<file path="src/rtl/round_controller_pkg.sv">
// Shared codes for the fighting-game round controller and the character FSMs.
package round_controller_pkg;

    typedef enum logic [3:0] {
        ST_IDLE             = 4'd0,
        ST_LEFT             = 4'd1,
        ST_RIGHT            = 4'd2,
        ST_ATTACK_1_START   = 4'd3,
        ST_ATTACK_1_ACTIVE  = 4'd4,
        ST_ATTACK_1_RECOVER = 4'd5,
        ST_ATTACK_2_START   = 4'd6,
        ST_ATTACK_2_ACTIVE  = 4'd7,
        ST_ATTACK_2_RECOVER = 4'd8,
        ST_DAMAGE           = 4'd9,
        ST_BLOCK            = 4'd10
    } char_state_t;

    typedef enum logic [2:0] {
        PH_WAIT_START = 3'd0,
        PH_COUNTDOWN  = 3'd1,
        PH_FIGHT      = 3'd2,
        PH_HITSTOP    = 3'd3,
        PH_ROUND_END  = 3'd4,
        PH_MATCH_OVER = 3'd5
    } phase_t;

    typedef enum logic [1:0] {
        WIN_NONE = 2'd0,
        WIN_P1   = 2'd1,
        WIN_P2   = 2'd2,
        WIN_DRAW = 2'd3
    } winner_t;

    function automatic logic is_active(input logic [3:0] s);
        return (s == ST_ATTACK_1_ACTIVE) || (s == ST_ATTACK_2_ACTIVE);
    endfunction

endpackage

</file>
<file path="src/rtl/round_controller_hit_resolver.sv">
// One attacker/defender pair: reach test, once-per-attack latch, hit vs block.
module hit_resolver
    import round_controller_pkg::*;
#(
    parameter int         HIT_RANGE = 70,
    parameter logic [3:0] BACK_CODE = ST_LEFT
) (
    input  logic       clk_game,
    input  logic       reset,
    input  logic       enable,
    input  logic       clear,
    input  logic [9:0] near_x,
    input  logic [9:0] far_x,
    input  logic [3:0] atk_state,
    input  logic [3:0] def_state,
    output logic       hit,
    output logic       block
);

    logic connected;
    logic active;
    logic reach;
    logic resolve;

    // Sprites crossed over (far left of near) never connect.
    assign reach   = (far_x >= near_x) && ((far_x - near_x) <= 10'(HIT_RANGE));
    assign active  = is_active(atk_state);
    assign resolve = enable && active && reach && !connected;
    assign block   = resolve && (def_state == BACK_CODE);
    assign hit     = resolve && (def_state != BACK_CODE);

    always_ff @(posedge clk_game or posedge reset) begin
        if (reset)
            connected <= 1'b0;
        else if (clear || !active)
            connected <= 1'b0;
        else if (resolve)
            connected <= 1'b1;
    end

endmodule

</file>
<file path="src/rtl/round_controller.sv">
// Match flow: countdown, fight, hitstop, round result and match over.
module round_controller
    import round_controller_pkg::*;
#(
    parameter int START_HEALTH     = 3,
    parameter int ROUNDS_TO_WIN    = 2,
    parameter int HIT_RANGE        = 70,
    parameter int COUNTDOWN_FRAMES = 120,
    parameter int HITSTOP_FRAMES   = 8,
    parameter int ROUND_END_FRAMES = 90,
    parameter int ROUND_SECONDS    = 60,
    parameter int FRAMES_PER_SEC   = 60
) (
    input  logic       clk_game,
    input  logic       reset,
    input  logic       start_button,
    input  logic [9:0] p1_x,
    input  logic [9:0] p2_x,
    input  logic [3:0] p1_state,
    input  logic [3:0] p2_state,
    output logic       p1_freeze,
    output logic       p2_freeze,
    output logic       p1_hit,
    output logic       p2_hit,
    output logic       p1_block,
    output logic       p2_block,
    output logic [2:0] p1_health,
    output logic [2:0] p2_health,
    output logic [1:0] p1_rounds,
    output logic [1:0] p2_rounds,
    output logic [2:0] phase,
    output logic [6:0] timer_sec,
    output logic [1:0] winner
);

    localparam logic [2:0]  START_H = 3'(START_HEALTH);
    localparam logic [6:0]  SECS    = 7'(ROUND_SECONDS);
    localparam logic [1:0]  RW      = 2'(ROUNDS_TO_WIN);
    localparam logic [15:0] CD_LAST = 16'(COUNTDOWN_FRAMES - 1);
    localparam logic [15:0] HS_LAST = 16'(HITSTOP_FRAMES - 1);
    localparam logic [15:0] RE_LAST = 16'(ROUND_END_FRAMES - 1);
    localparam logic [15:0] FS_LAST = 16'(FRAMES_PER_SEC - 1);

    phase_t      ph;
    logic [15:0] frame_cnt;
    logic [15:0] phase_cnt;
    logic        p1_hit_now, p1_block_now, p2_hit_now, p2_block_now;
    logic        resolving, clear_flags;
    winner_t     round_result;
    logic [1:0]  p1_rounds_inc, p2_rounds_inc;

    // Same rule serves KO (0 vs >0, 0 vs 0) and timeout (higher health wins).
    function automatic winner_t pick_winner(input logic [2:0] h1, input logic [2:0] h2);
        if (h1 > h2)      return WIN_P1;
        else if (h2 > h1) return WIN_P2;
        else              return WIN_DRAW;
    endfunction

    assign phase         = ph;
    assign resolving     = p1_hit_now | p1_block_now | p2_hit_now | p2_block_now;
    assign clear_flags   = (ph == PH_WAIT_START) || (ph == PH_ROUND_END) || (ph == PH_MATCH_OVER);
    assign round_result  = pick_winner(p1_health, p2_health);
    assign p1_rounds_inc = p1_rounds + 2'(round_result == WIN_P1);
    assign p2_rounds_inc = p2_rounds + 2'(round_result == WIN_P2);

    hit_resolver #(.HIT_RANGE(HIT_RANGE), .BACK_CODE(ST_RIGHT)) u_p1_atk (
        .clk_game(clk_game), .reset(reset), .enable(ph == PH_FIGHT), .clear(clear_flags),
        .near_x(p1_x), .far_x(p2_x), .atk_state(p1_state), .def_state(p2_state),
        .hit(p2_hit_now), .block(p2_block_now)
    );

    hit_resolver #(.HIT_RANGE(HIT_RANGE), .BACK_CODE(ST_LEFT)) u_p2_atk (
        .clk_game(clk_game), .reset(reset), .enable(ph == PH_FIGHT), .clear(clear_flags),
        .near_x(p1_x), .far_x(p2_x), .atk_state(p2_state), .def_state(p1_state),
        .hit(p1_hit_now), .block(p1_block_now)
    );

    always_ff @(posedge clk_game or posedge reset) begin
        if (reset) begin
            ph        <= PH_WAIT_START;
            p1_health <= START_H;
            p2_health <= START_H;
            p1_rounds <= 2'd0;
            p2_rounds <= 2'd0;
            timer_sec <= SECS;
            winner    <= WIN_NONE;
            frame_cnt <= 16'd0;
            phase_cnt <= 16'd0;
            p1_freeze <= 1'b1;
            p2_freeze <= 1'b1;
            p1_hit    <= 1'b0;
            p2_hit    <= 1'b0;
            p1_block  <= 1'b0;
            p2_block  <= 1'b0;
        end else begin
            p1_hit   <= 1'b0;
            p2_hit   <= 1'b0;
            p1_block <= 1'b0;
            p2_block <= 1'b0;
            case (ph)
                PH_WAIT_START, PH_MATCH_OVER: if (start_button) begin
                    p1_health <= START_H;
                    p2_health <= START_H;
                    timer_sec <= SECS;
                    frame_cnt <= 16'd0;
                    phase_cnt <= 16'd0;
                    p1_rounds <= 2'd0;
                    p2_rounds <= 2'd0;
                    winner    <= WIN_NONE;
                    ph        <= PH_COUNTDOWN;
                end
                PH_COUNTDOWN: if (phase_cnt == CD_LAST) begin
                    phase_cnt <= 16'd0;
                    p1_freeze <= 1'b0;
                    p2_freeze <= 1'b0;
                    ph        <= PH_FIGHT;
                end else begin
                    phase_cnt <= phase_cnt + 16'd1;
                end
                PH_FIGHT: if (resolving) begin
                    // The resolution frame does not advance the round clock.
                    p1_hit    <= p1_hit_now;
                    p2_hit    <= p2_hit_now;
                    p1_block  <= p1_block_now;
                    p2_block  <= p2_block_now;
                    if (p1_hit_now && p1_health != 3'd0) p1_health <= p1_health - 3'd1;
                    if (p2_hit_now && p2_health != 3'd0) p2_health <= p2_health - 3'd1;
                    phase_cnt <= 16'd0;
                    p1_freeze <= 1'b1;
                    p2_freeze <= 1'b1;
                    ph        <= PH_HITSTOP;
                end else if (frame_cnt == FS_LAST) begin
                    frame_cnt <= 16'd0;
                    timer_sec <= timer_sec - 7'd1;
                    if (timer_sec <= 7'd1) begin
                        winner    <= round_result;
                        p1_rounds <= p1_rounds_inc;
                        p2_rounds <= p2_rounds_inc;
                        phase_cnt <= 16'd0;
                        p1_freeze <= 1'b1;
                        p2_freeze <= 1'b1;
                        ph        <= PH_ROUND_END;
                    end
                end else begin
                    frame_cnt <= frame_cnt + 16'd1;
                end
                PH_HITSTOP: if (phase_cnt == HS_LAST) begin
                    phase_cnt <= 16'd0;
                    if (p1_health == 3'd0 || p2_health == 3'd0) begin
                        winner    <= round_result;
                        p1_rounds <= p1_rounds_inc;
                        p2_rounds <= p2_rounds_inc;
                        ph        <= PH_ROUND_END;
                    end else begin
                        p1_freeze <= 1'b0;
                        p2_freeze <= 1'b0;
                        ph        <= PH_FIGHT;
                    end
                end else begin
                    phase_cnt <= phase_cnt + 16'd1;
                end
                PH_ROUND_END: if (phase_cnt == RE_LAST) begin
                    phase_cnt <= 16'd0;
                    if (p1_rounds == RW || p2_rounds == RW) begin
                        ph <= PH_MATCH_OVER;
                    end else begin
                        p1_health <= START_H;
                        p2_health <= START_H;
                        timer_sec <= SECS;
                        frame_cnt <= 16'd0;
                        winner    <= WIN_NONE;
                        ph        <= PH_COUNTDOWN;
                    end
                end else begin
                    phase_cnt <= phase_cnt + 16'd1;
                end
                default: ph <= PH_WAIT_START;
            endcase
        end
    end

endmodule

</file>
<file path="config.mk">
export PLATFORM = asap7
export DESIGN_NAME = round_controller
export DESIGN_NICKNAME = d
export VERILOG_FILES = /design/src/rtl/round_controller_pkg.sv /design/src/rtl/round_controller_hit_resolver.sv /design/src/rtl/round_controller.sv
export SDC_FILE = /design/constraint.sdc
export NUM_CORES = 1
export LEC_CHECK = 0
export BUFFER_PORTS_ARGS = -buffer_cell BUFx2_ASAP7_75t_R
export CAP_MARGIN = 20
export CORE_ASPECT_RATIO = 0.8
export CORE_MARGIN = 2
export CORE_UTILIZATION = 39
export CORNER = WC
export CTS_CLUSTER_DIAMETER = 8
export CTS_CLUSTER_SIZE = 30
export DETAILED_ROUTE_END_ITERATION = 6
export GPL_TIMING_DRIVEN = 1
export PLACE_DENSITY_LB_ADDON = 0.05
export SYNTH_ARGS = -nofsm -noshare
export SYNTH_HDL_FRONTEND = slang
export SYNTH_HIERARCHICAL = 1
export SYNTH_MINIMUM_KEEP_SIZE = 0
export SYNTH_SLANG_ARGS = --single-unit
export TNS_END_PERCENT = 50
</file>
<file path="constraint.sdc">
# times in ps, capacitances in fF
create_clock -name clk_game -period 1090 [get_ports clk_game]
set_input_delay 163.5 -clock clk_game [delete_from_list [all_inputs] [get_ports clk_game]]
set_output_delay 163.5 -clock clk_game [all_outputs]
set_load 0.5 [all_outputs]
</file>
Yosys cells after proc, flatten, opt, wreduce, memory -nomap -nowiden
Index checks and enable logic that the tools add are counted.
- add/sub/neg operators: 8
- magnitude comparators: 5
- equal/unequal tests: 36
- mux-type cells: 80
- bitwise logic cells: 3
- reduce and logical (&&, ||, !) cells: 47
- operators with widths (cell ; count):
    16-bit 2-to-1 mux ; 11
    16-bit case mux with 5 select lines ; 1
    3-bit 2-to-1 mux ; 16
    16-bit case mux with 3 select lines ; 1
    2-bit 2-to-1 mux ; 19
    7-bit 2-to-1 mux ; 5
    16-bit by 1-bit adder with 16-bit output, second input constant ; 2
    16-bit by 7-bit equality test with 1-bit output, second input constant ; 2
    6-bit AND reduction ; 5
    2-bit != test, second input constant ; 12
    7-bit case mux with 3 select lines ; 1
    1-bit 2-to-1 mux ; 19
    3-bit case mux with 3 select lines ; 2
    16-bit by 3-bit equality test with 1-bit output, second input constant ; 1
    16-bit by 6-bit equality test with 1-bit output, second input constant ; 1
    4-bit by 3-bit equality test with 1-bit output, second input constant ; 4
    3-bit case mux with 5 select lines ; 1
    3-bit nonzero test ; 5
    1-bit logical AND ; 13
    2-bit case mux with 3 select lines ; 2
    10-bit greater-or-equal comparator ; 1
    10-bit by 7-bit <= comparator with 1-bit output, second input constant ; 1
    10-bit subtractor ; 1
    3-bit zero test ; 3
    29 further kinds ; 50
- flip-flop bits (word level): 61
- input bits: 31
- output and inout bits: 28
- word-level logic and storage cells: 195

Depth between registers and ports, before layout
Gate-level depths: netlist of run 1.
- depth in word-level cells: 11
- gate-level depth with buffers: 15
- depth with buffers taken out: 13

Modules after synthesis
Netlist of run 1, hierarchy kept.
- modules (own cells, without submodules) (module ; times used ; cells an instance ; area each (um^2) ; sequential area each (um^2)):
    round_controller ; 1 ; 406 ; 56.483 ; 22.366
    hit_resolver ; 2 ; 106 ; 11.941 ; 0.379

Least setup slack after synthesis of run 1
No wires, ideal clock.
- kind: input to register
- start point: input port p2_x[4]
- end point: register phase_cnt[10]
- library setup time: 34.6 ps
- data arrival time: 793.0 ps
- data required time: 1055.4 ps
- slack: 262.4 ps
- cell stages on the path: 14
- path buffers: 1
- path through: XNOR2x2 > AND3x2 > AND3x2 > NAND2x1 > AND4x1 > OR3x1 > AND4x2 > OR4x1 > OR4x1 > AO21x1 > OAI21x1 > BUFx2 > AO21x1 > OA21x2
- elaborated cells on any way between the ends: 20
- those cells by class: add/sub (1); order compare (2); eq/ne (2); mux (2); bitwise (3); reduce/logical (10)
- RTL lines (element ; line ; text):
    start, declared ; round_controller.sv:18 ; input logic [9:0] p2_x,
    10-bit subtractor ; round_controller_hit_resolver.sv:26 ; assign reach = (far_x >= near_x) && ((far_x - near_x) <= 10'(HIT_RANGE));
    10-bit by 7-bit <= comparator with 1-bit output ; round_controller_hit_resolver.sv:26 ;
    1-bit logical AND * ; round_controller_hit_resolver.sv:26 ;
    1-bit logical AND * (2 in series) ; round_controller_hit_resolver.sv:28 ; assign resolve = enable && active && reach && !connected;
    1-bit logical AND * ; round_controller_hit_resolver.sv:30 ; assign hit = resolve && (def_state != BACK_CODE);
    named net p2_hit_now ; round_controller.sv:47 ; logic p1_hit_now, p1_block_now, p2_hit_now, p2_block_now;
    1-bit bitwise OR * (2 in series) ; round_controller.sv:60 ; assign resolving = p1_hit_now | p1_block_now | p2_hit_now | p2_block_now;
    16-bit 2-to-1 mux / 3-bit != test (equally long branches) ; -- ;
    16-bit case mux with 5 select lines / 4-bit AND reduction (equally long branches) ; -- ;
    end signal, assigned ; round_controller.sv:118 ; phase_cnt <= phase_cnt + 16'd1;
    end signal, assigned ; round_controller.sv:160 ; phase_cnt <= phase_cnt + 16'd1;
    end signal, assigned ; round_controller.sv:175 ; phase_cnt <= phase_cnt + 16'd1;
    end, declared ; round_controller.sv:46 ; logic [15:0] phase_cnt;
Mark *: on every way through the listed nets, which the timed path passes. The rest lies on a longest branch.
A chain may end at the register's enable or synchronous reset.

Worst setup path in the final report of run 1
- start point: register ph[0] (netlist: phase[0])
- end point: register frame_cnt[3]
- elaborated cells on any way between the ends: 25
- those cells by class: eq/ne (7); mux (1); bitwise (3); reduce/logical (14)
- RTL lines (element ; line ; text):
    start, declared ; round_controller.sv:44 ; phase_t ph;
    start signal, assigned ; round_controller.sv:80 ; ph <= PH_WAIT_START;
    start signal, assigned ; round_controller.sv:110 ; ph <= PH_COUNTDOWN;
    start signal, assigned ; round_controller.sv:116 ; ph <= PH_FIGHT;
    3-bit by 2-bit equality test with 1-bit output ; round_controller.sv:67 ; .clk_game(clk_game), .reset(reset), .enable(ph == PH_FIGHT), .clear(clear_flags),
    1-bit logical AND (3 in series) ; round_controller_hit_resolver.sv:28 ;
    1-bit logical AND ; round_controller_hit_resolver.sv:30 ;
    named net p2_hit_now ; round_controller.sv:47 ;
    1-bit bitwise OR (2 in series) ; round_controller.sv:60 ;
    2-bit != test (no source line) ; -- ;
    5-bit AND reduction (no source line) ; -- ;
    end signal, assigned ; round_controller.sv:145 ; frame_cnt <= frame_cnt + 16'd1;
    end, declared ; round_controller.sv:45 ; logic [15:0] frame_cnt;
The timed path passes the listed nets, and every way through them passes these cells.

==> results.yml, run 1 <==
run_status:
  outcome: "complete, no violations"
worst_setup_path:
  reg2reg_depth: 11
  crit_required_ps: 1155
  rr_startpoint: "phase[0]$_DFFE_PP0P_"
  crit_family: "simple AND/OR/NAND/NOR gates"
  critPathLaunchType: "register"
  arrival_ps: 956
  cp_cell_sequence: "INVx5 > OR3x1 > INVx4 > AND3x2 > AND3x1 > AND4x2 > OR4x1 > AO21x1 > OR4x1 > XOR2x2 > AND2x2"
  slowest_stage: "DFFASRHQNx1"
  end_kind: "register"
  path_max_fanout: 18
  r2r_slack_ps: 199
  crit_start: "phase[0]$_DFFE_PP0P_"
  cp_common_cell: "OR4x1"
  slowest_delay_ps: 162
  critPathBufInv: 2
  critPathKind: "reg -> reg"
  worstReg2RegEnd: "frame_cnt[3]$_DFFE_PP0P_"
clocking:
  cts.repair.resized: 0
  htree_levels: 3
  cts_tree: "built"
  clk_latency_ps: 92
  clock-root-buffer: "BUFx4"
  cts_buffers: 9
  path_clk_slew_ps: 32
  cts.sinks: 61
  cts_max_path_buffers: 2
  ctsHoldBuffers: 0
  cts_setup_buffers: 0
floorplanning:
  die_area_um2: 338
  die_x_um: 20.0
  core-area_um2: 199
  initial_core_util_pct: 40.5
  ios: 59
  rows: 46
  fp.dieH_um: 16.8
cells_and_area:
  fin_nets: 746
  final_area_um2: 88.3
  drive_gt1_share_pct: 31.5
  area_growth_pct: 9.92
  diodes: 0
  instances_no_fill: 812
  nFillCells: 1082
detailed_routing:
  vias: 6092
  viasPerCell: 7.50
  wirelength_um: 1700
  drtIter0Drc: 182
  ant_nets: 0
  wire_per_inst_um: 2.09
  drt_pass1_iterations: 3
  drc: 0
timing:
  hold_violations: 0
  slew_viol_final: 0
  period_needed_ps: 891
  finalCritPeriodShare_pct: 81.7
  tightestPinTransition_ps: 246
  slew-limit-headroom_pct: 23.0
  setup_viol: 0
  setup_tns_ps: 0
  rsz0062_at_grt: "no"
  fin_skew_ps: 6.97
  clock.fmax_mhz: 1120
synth:
  synth-seq-area-share_pct: 28.8
  avgSynthCellArea_um2: 0.130
  yosys_warnings: 34
  synth_seq_cells: 61
  yosysTopAreaCell: "DFFASRHQNx1"
  synth.most_common_cell: "INVx1"
  async_reset_ff_share_pct: 100
  synthTopCellsByArea: "DFFASRHQNx1, AO21x1, OAI21x1"
  netlist-cell-type-count: 50
  synth_ff_type: "DFFASRHQNx1"
  syn_area_um2: 80.4
  synth.top_cell.area_share_pct: 28.8
  syn_inst: 618
  synthTopCellsByCount: "INVx1, DFFASRHQNx1, AO21x1, OAI21x1, AND2x2"
place:
  gp_congestion: 0.540
  io_buffers: 58
  dp_cells: 796
  place_area_um2: 86.5
  hpwl_um: 1330
power_and_ir_drop:
  power_density_nw_per_um2: 2790
  vdd_ir_drop_max_uv: 1550
  leakage_nw: 920
job:
  cap_violations: 0
grt:
  grt_overflow: 0
  grt_max_degree: 33
  grt_pass1_wl_um: 2710
  track_usage_pct: 5.99
  grt_pass1_vias: 5427
min_path:
  min_path_type: "in -> async"
worst max-delay path by stage:
stage,end,cells past startpoint
2_1_floorplan,phase_cnt[10]$_DFFE_PP0P_,14
3_3_place_gp,frame_cnt[3]$_DFFE_PP0P_,13
3_5_place_dp,frame_cnt[3]$_DFFE_PP0P_,13
4_1_cts,frame_cnt[3]$_DFFE_PP0P_,11
5_1_grt,phase_cnt[8]$_DFFE_PP0P_,12
6_report,frame_cnt[3]$_DFFE_PP0P_,11
state kept, by name, summed over array words and instances (netlist names):
| signal | flops |
|---|---|
| p1_hit | 1 |
| u_p1_atk/connected | 1 |
| winner | 2 |
| phase_cnt | 16 |
| frame_cnt | 16 |
| u_p2_atk/connected | 1 |
| phase | 3 |
| p2_rounds | 2 |
| p1_health | 3 |
| timer_sec | 7 |
| p2_block | 1 |
| p2_freeze | 1 |
| p1_block | 1 |
| p2_health | 3 |
| p1_rounds | 2 |
| p2_hit | 1 |
stage by stage:
step / total power (W) / utilization, % / worst slack (ps) / hold slack [ps]
final: 0.000247 / 44.5 / 199 / 76.7
after global routing: 0.000258 / 44.5 / 171 / 69.8
after CTS: 0.000248 / 44.5 / 206 / 73.2
after detailed placement: 0.000205 / 43.6 / 141 / 82.0
after global placement: 0.000205 / 43.6 / 151 / 83.8
after floorplan: 0.000190 / - / 262 / 79.1
cells by family after synthesis:
| family | after synthesis | synth area share (%) |
|---|---|---|
| xor+xnor | 26 | 5.50 |
| compound gates | 191 | 28.8 |
| other cells | 3 | 0.163 |
| simple gates | 213 | 25.9 |
| flops | 61 | 28.8 |
| fa+ha+maj | 12 | 2.00 |
| buf+inv | 112 | 8.89 |
cell type report:
class / count / area, um^2 / area share (%)
Clock buffer: 12 / 1.50 / 1.70
Tie cell: 61 / 2.67 / 3.02
Inverter: 80 / 3.69 / 4.18
Clock inverter: 4 / 0.335 / 0.380
Sequential cell: 61 / 23.1 / 26.2
Multi-Input combinational cell: 442 / 50.0 / 56.6
Timing Repair Buffer: 60 / 4.37 / 4.95
Tap cell: 92 / 2.68 / 3.04
worst reg2reg max path: stages, from the launching register on:
cell	delay [ps]
DFFASRHQNx1	162
INVx5	46
OR3x1	103
INVx4	51
AND3x2	47
AND3x1	29
AND4x2	35
OR4x1	84
AO21x1	52
OR4x1	140
XOR2x2	86
AND2x2	29
where the power goes:
part / internal [W] / leakage [nW] / switching [W]
sequential: 0.0000467 / 126 / 0.0000108
combinational: 0.0000625 / 762 / 0.0000838
clock: 0.0000214 / 31.9 / 0.0000205
total: 0.000131 / 920 / 0.000115
cells in the final DEF, fill, tap and decap left out, drive strengths merged:
master / n
AND2: 37
AND3: 33
AND4: 24
AND5: 8
AO21: 50
AO211: 1
AO22: 7
AO221: 10
AO31: 7
AO32: 5
AOI21: 15
AOI211: 5
AOI22: 1
AOI221: 4
BUF: 72
DFFASRHQN: 61
INV: 84
MAJ: 12
NAND2: 32
NAND3: 3
NOR2: 15
NOR3: 2
OA21: 27
OA211: 11
OA22: 3
OA31: 4
OAI21: 36
OAI22: 5
OR2: 14
OR3: 24
OR4: 13
OR5: 8
TIEHI: 61
XNOR2: 23
XOR2: 3
routing by layer:
layer / up-vias / routed length (um) / global-route usage (%)
M1: 2316 / - / -
M2: 3463 / 722 / 14.2
M3: 257 / 820 / 11.7
M4: 56 / 101 / 1.59
M5: 0 / 56 / 1.57
M6: 0 / 0 / 0
M7: - / 0 / 0
Power figures use the tool's default switching activity.
==> run 2: changes to the inputs <==
- ABC_AREA: default -> 1
- clock period: 1090 -> 770 ps (I/O delays scaled with it)
==> run 2 against run 1 <==
Net effect:
- global-route usage rose by 0.10 points
- sequential share of layout area fell by 3.0 points
- synthesized area rose by 10%
- largest power group unchanged
- utilization rose by 0.31 points
- design area rose by 13%
- total power rose by 86%
- die area rose by 7.9%
- sequential cell count did not move
- highest routed layer unchanged
- sequential power rose by 89%
- wire length rose by 3.5%
==> results.yml, run 2 <==
run_status:
  outcome: "complete, no violations"
clocking:
  cts_setup_buffers: 0
  cts.sinks: 61
  cts_tree: "built"
  path_clk_slew_ps: 30
  cts_buffers: 9
  ctsHoldBuffers: 0
  cts_max_path_buffers: 2
  clock-root-buffer: "BUFx4"
  clk_latency_ps: 91
  htree_levels: 3
  cts.repair.resized: 0
worst_setup_path:
  path_max_fanout: 15
  reg2reg_depth: 9
  critPathLaunchType: "register"
  worstReg2RegEnd: "timer_sec[3]$_DFFE_PP1P_"
  cp_common_cell: "INVx2"
  arrival_ps: 745
  rr_startpoint: "phase[1]$_DFFE_PP0P_"
  r2r_slack_ps: 83
  crit_family: "buffers and inverters"
  cp_cell_sequence: "INVx4 > AND3x1 > BUFx2 > INVx3 > AOI21x1 > INVx2 > NAND2x1 > INVx2 > OAI21x1"
  cp.depth: 9
  critPathBufInv: 5
  critPathKind: "reg -> reg"
  slowest_stage: "DFFASRHQNx1"
  end_kind: "register"
  crit_required_ps: 828
  slowest_delay_ps: 126
synth:
  synth-seq-area-share_pct: 26.1
  synthTopCellsByCount: "INVx1, NAND2x1, NOR2x1, OAI21x1, DFFASRHQNx1"
  synthTopCellsByArea: "DFFASRHQNx1, OAI21x1, NAND2x1"
  yosys.area_share.simple_pct: 33.6
  synth_seq_cells: 61
  yosys_warnings: 34
  syn_area_um2: 88.6
  yosysTopAreaCell: "DFFASRHQNx1"
  synth-compound-area-share_pct: 22.9
  synth_comb_area_leader: "simple AND/OR/NAND/NOR gates"
  syn_inst: 738
  avgSynthCellArea_um2: 0.120
  netlist-cell-type-count: 35
  synth_adder_area_share_pct: 0
  synth.most_common_cell: "INVx1"
  synth-xor-area-share_pct: 8.77
  synth_ff_type: "DFFASRHQNx1"
  synth.top_cell.area_share_pct: 26.1
  async_reset_ff_share_pct: 100
floorplanning:
  ios: 59
  fp.dieH_um: 17.5
  die_x_um: 20.8
  die_area_um2: 364
  initial_core_util_pct: 39.9
  core-area_um2: 222
  rows: 49
timing:
  hold-worst-slack_ps: 29.0
  finalCritPeriodShare_pct: 89.3
  setup_viol: 0
  slew-limit-headroom_pct: 25.6
  tightestPinTransition_ps: 238
  slew_viol_final: 0
  rsz0062_at_grt: "no"
  hold_violations: 0
  period_needed_ps: 687
  clock.fmax_mhz: 1450
  fin_skew_ps: 5.95
power_and_ir_drop:
  power_density_nw_per_um2: 4620
  leakage_nw: 998
  vdd_ir_drop_max_uv: 1550
job:
  cap_violations: 0
cells_and_area:
  top_regs: "frame_cnt: 16 flops, phase_cnt: 16 flops, timer_sec: 7 flops"
  fin_util_pct: 44.8
  fin_nets: 896
  final_common_cell: "INVx1"
  final_area_um2: 99.6
  area_growth_pct: 12.4
  nFillCells: 1202
  most-common-layout-cells: "INVx1, NAND2x1, NOR2x1, OAI21x1, BUFx2"
  drive_gt1_share_pct: 24.1
  diodes: 0
place:
  place_area_um2: 98.2
  hpwl_um: 1420
  io_buffers: 58
  gp_congestion: 0.568
detailed_routing:
  ant_nets: 0
  wirelength_um: 1760
  drtIter0Drc: 100
  viasPerCell: 6.43
  drc: 0
  wire_per_inst_um: 1.83
  vias: 6197
  drt_pass1_iterations: 3
grt:
  grt_pass1_vias: 5826
  grt_max_degree: 39
  track_usage_pct: 6.09
  grt_pass1_wl_um: 2920
  grt_overflow: 0
min_path:
  min_path_type: "in -> async"
run 2: per-layer routing:
layer  wire length (um)  GRT usage (%)
M2                  810           15.5
M3                  770           10.8
M4                  141           2.37
M5                   38           1.20
M6                    0              0
M7                    0              0
run 2: logic make-up after synthesis:
| logic type | Yosys count |
|---|---|
| flops | 61 |
| xor+xnor | 47 |
| other cells | 3 |
| simple gates | 299 |
| buf+inv | 145 |
| compound gates | 183 |
run 2: stage by stage:
stage | setup TNS (ps) | worst slack, ps | total power (W) | instances
after floorplan | 0 | 31.5 | 0.000368 | 796
after global placement | 0 | 3.35 | 0.000409 | 952
after detailed placement | -38.7 | -8.30 | 0.000412 | 952
after CTS | 0 | 74.1 | 0.000465 | 964
after global routing | 0 | 45.3 | 0.000485 | 964
final | 0 | 82.7 | 0.000460 | 964
run 2: final cells by class:
class,instances,area [um^2],area share [%]
clock buffer,11,1.33,1.33
sequential,61,23.1,23.2
clock inverter,1,0.0875,0.0879
multi-input combinational,529,57.8,58.0
inverter,125,5.85,5.87
timing repair buffer,78,5.89,5.92
tap,98,2.86,2.87
tie,61,2.67,2.68
run 2: how the worst max path moves through the flow:
stage	slack (ps)	to	startpoint
3_3_place_gp	3	frame_cnt[13]$_DFFE_PP0P_	p1_x[1]
4_1_cts	74	timer_sec[2]$_DFFE_PP1P_	phase[1]$_DFFE_PP0P_
2_1_floorplan	31	frame_cnt[10]$_DFFE_PP0P_	phase[1]$_DFFE_PP0P_
5_1_grt	45	frame_cnt[14]$_DFFE_PP0P_	phase[1]$_DFFE_PP0P_
6_report	83	timer_sec[3]$_DFFE_PP1P_	phase[1]$_DFFE_PP0P_
3_5_place_dp	-8	frame_cnt[14]$_DFFE_PP0P_	p1_x[1]
run 2: where the power goes:
part | total, W | switching, W | internal, W
combinational | 0.000298 | 0.000184 | 0.000114
clock | 0.0000517 | 0.0000263 | 0.0000254
sequential | 0.000109 | 0.0000265 | 0.0000829
==> run 3: changes to the inputs <==
- CORE_MARGIN: 2 -> 3
- CORE_UTILIZATION: 39 -> 55
==> run 3 against run 2 <==
Net effect:
- die area down 3.9%
- sequential power about the same
- non-clock buffer count down 10
- design area down 0.88%
- combinational power about the same
- sequential cell count unchanged
- clock-buffer cell count up 3
- critical path type unchanged
==> results.yml, run 3 (same netlist as run 2, synthesis figures left out) <==
place:
  hpwl_um: 1420
  dp_slack_ps: -2.56
  gp_congestion: 0.577
  io_buffers: 58
worst_setup_path:
  arrival_ps: 743
  slowest_delay_ps: 127
  slowest_stage: "DFFASRHQNx1"
  path_max_fanout: 15
  rr_startpoint: "phase[1]$_DFFE_PP0P_"
  crit_start: "phase[1]$_DFFE_PP0P_"
  critPathKind: "reg -> reg"
  crit_required_ps: 828
  critPathLaunchType: "register"
  cp_common_cell: "INVx2"
  cp_cell_sequence: "INVx4 > AND3x1 > BUFx2 > INVx3 > AOI21x1 > INVx2 > NAND2x1 > INVx2 > OAI21x1"
  critPathBufInv: 5
  crit_family: "buffers and inverters"
  end_kind: "register"
power_and_ir_drop:
  internal_power_w: 0.000226
  leakage_nw: 990
  power_density_nw_per_um2: 4710
  vdd_ir_drop_max_uv: 2410
  power_frac_comb_pct: 63.9
  power.share.sequential_pct: 23.6
  p_sw_share_pct: 51.2
  p_switching_w: 0.000238
  clkPwrFrac_pct: 12.5
min_path:
  min_path_type: "in -> async"
detailed_routing:
  m4_wirelength_um: 227
  wire_per_inst_um: 1.84
  vias: 6243
  viasPerCell: 6.63
  wl_m2_um: 692
  drc: 0
  wirelength_um: 1730
  ant_nets: 0
  dr_wl_m3_um: 764
  drt_pass1_iterations: 4
  drtIter0Drc: 128
floorplanning:
  initial_core_util_pct: 56.6
  fp.dieH_um: 17.4
  die_x_um: 20.2
  ios: 59
  die_area_um2: 350
  rows: 41
  core-area_um2: 157
timing:
  slew_viol_final: 0
  slew-limit-headroom_pct: 29.8
  clock.fmax_mhz: 1460
  period_needed_ps: 685
  setup_tns_ps: 0
  fin_skew_ps: 7.67
  finalCritPeriodShare_pct: 89.0
  fin_ws_ps: 85.0
  rsz0062_at_grt: "no"
  tightestPinTransition_ps: 225
  setup_viol: 0
  hold_violations: 0
cells_and_area:
  area_growth_pct: 11.4
  most-common-layout-cells: "INVx1, NAND2x1, NOR2x1, OAI21x1, BUFx2"
  fin_nets: 886
  drive_gt1_share_pct: 23.6
  diodes: 0
  top_regs: "frame_cnt: 16 flops, phase_cnt: 16 flops, timer_sec: 7 flops"
  nFillCells: 940
  final_common_cell: "INVx1"
grt:
  grt_overflow: 0
  grt_max_degree: 43
  grt_pass1_wl_um: 2790
  track_usage_pct: 6.04
  grt_pass1_vias: 5764
run_status:
  outcome: "complete, no violations"
clocking:
  cts.sinks: 61
  ctsHoldBuffers: 0
  cts_tree: "built"
  path_clk_slew_ps: 31
  cts_setup_buffers: 0
  cts_max_path_buffers: 2
  cts.repair.resized: 0
  cts_buffers: 9
  clk_latency_ps: 93
  htree_levels: 3
  clock-root-buffer: "BUFx4"
job:
  cap_violations: 0
## run 3: cell types whose count changed in the layout (fill, tap and decap cells not counted)
cell    change
BUFx2       -6
BUFx8       +2
BUFx10      -1
BUFx3       -1
BUFx5       -1
INVx4       +1
## run 3: final timing paths
kind / to / slack (ps) / cells after the start
worst max register to register: timer_sec[1]$_DFFE_PP0P_ / 85 / 9
max in group asynchronous: frame_cnt[11]$_DFFE_PP0P_ / 522 / 3
worst max-delay path: timer_sec[1]$_DFFE_PP0P_ / 85 / 9
worst min register to register: p2_health[2]$_DFFE_PP0P_ / 90 / 1
worst min-delay path: u_p2_atk/connected$_DFFE_PP0P_ / 32 / 2
min in group clk_game: u_p1_atk/connected$_DFFE_PP0P_ / 85 / 4
## run 3: routing by layer
layer  vias to the layer above  track usage (%)  part of all wire (%)
M7                           -                0                     0
M6                           0                0                     0
M5                           0             1.41                   2.6
M4                          40             3.24                    13
M3                         314             10.7                    44
M2                        3402             14.3                    40
M1                        2487                -                     -
## run 3: power by group through the flow
stage | Clock (W) | Sequential, W | Combinational, W
floorplan | 0 | 0.000101 | 0.000266
global placement | 0 | 0.000110 | 0.000295
CTS | 0.0000586 | 0.000110 | 0.000299
finish | 0.0000579 | 0.000110 | 0.000297
detailed placement | 0 | 0.000111 | 0.000298
global route | 0.0000613 | 0.000112 | 0.000315
## run 3: stage by stage
stage	instances	utilization [%]	hold WS [ps]	power, W	instance area (um^2)
floorplan	796	-	83.6	0.000368	91.1
global placement	926	61.9	87.0	0.000405	96.9
detailed placement	926	61.9	89.2	0.000409	96.9
CTS	942	63.0	28.6	0.000467	98.7
global route	942	63.0	26.2	0.000488	98.7
finish	942	63.0	31.6	0.000465	98.7
## run 3: final cells by class
type                            count  area (um^2)  share of cell area (%)
Inverter                          125         5.85                    5.92
Multi-Input combinational cell    529         57.8                    58.5
Clock inverter                      2        0.175                   0.177
Timing Repair Buffer               68         5.10                    5.17
Tap cell                           82         2.39                    2.42
Tie cell                           61         2.67                    2.70
Clock buffer                       14         1.62                    1.64
Sequential cell                    61         23.1                    23.4
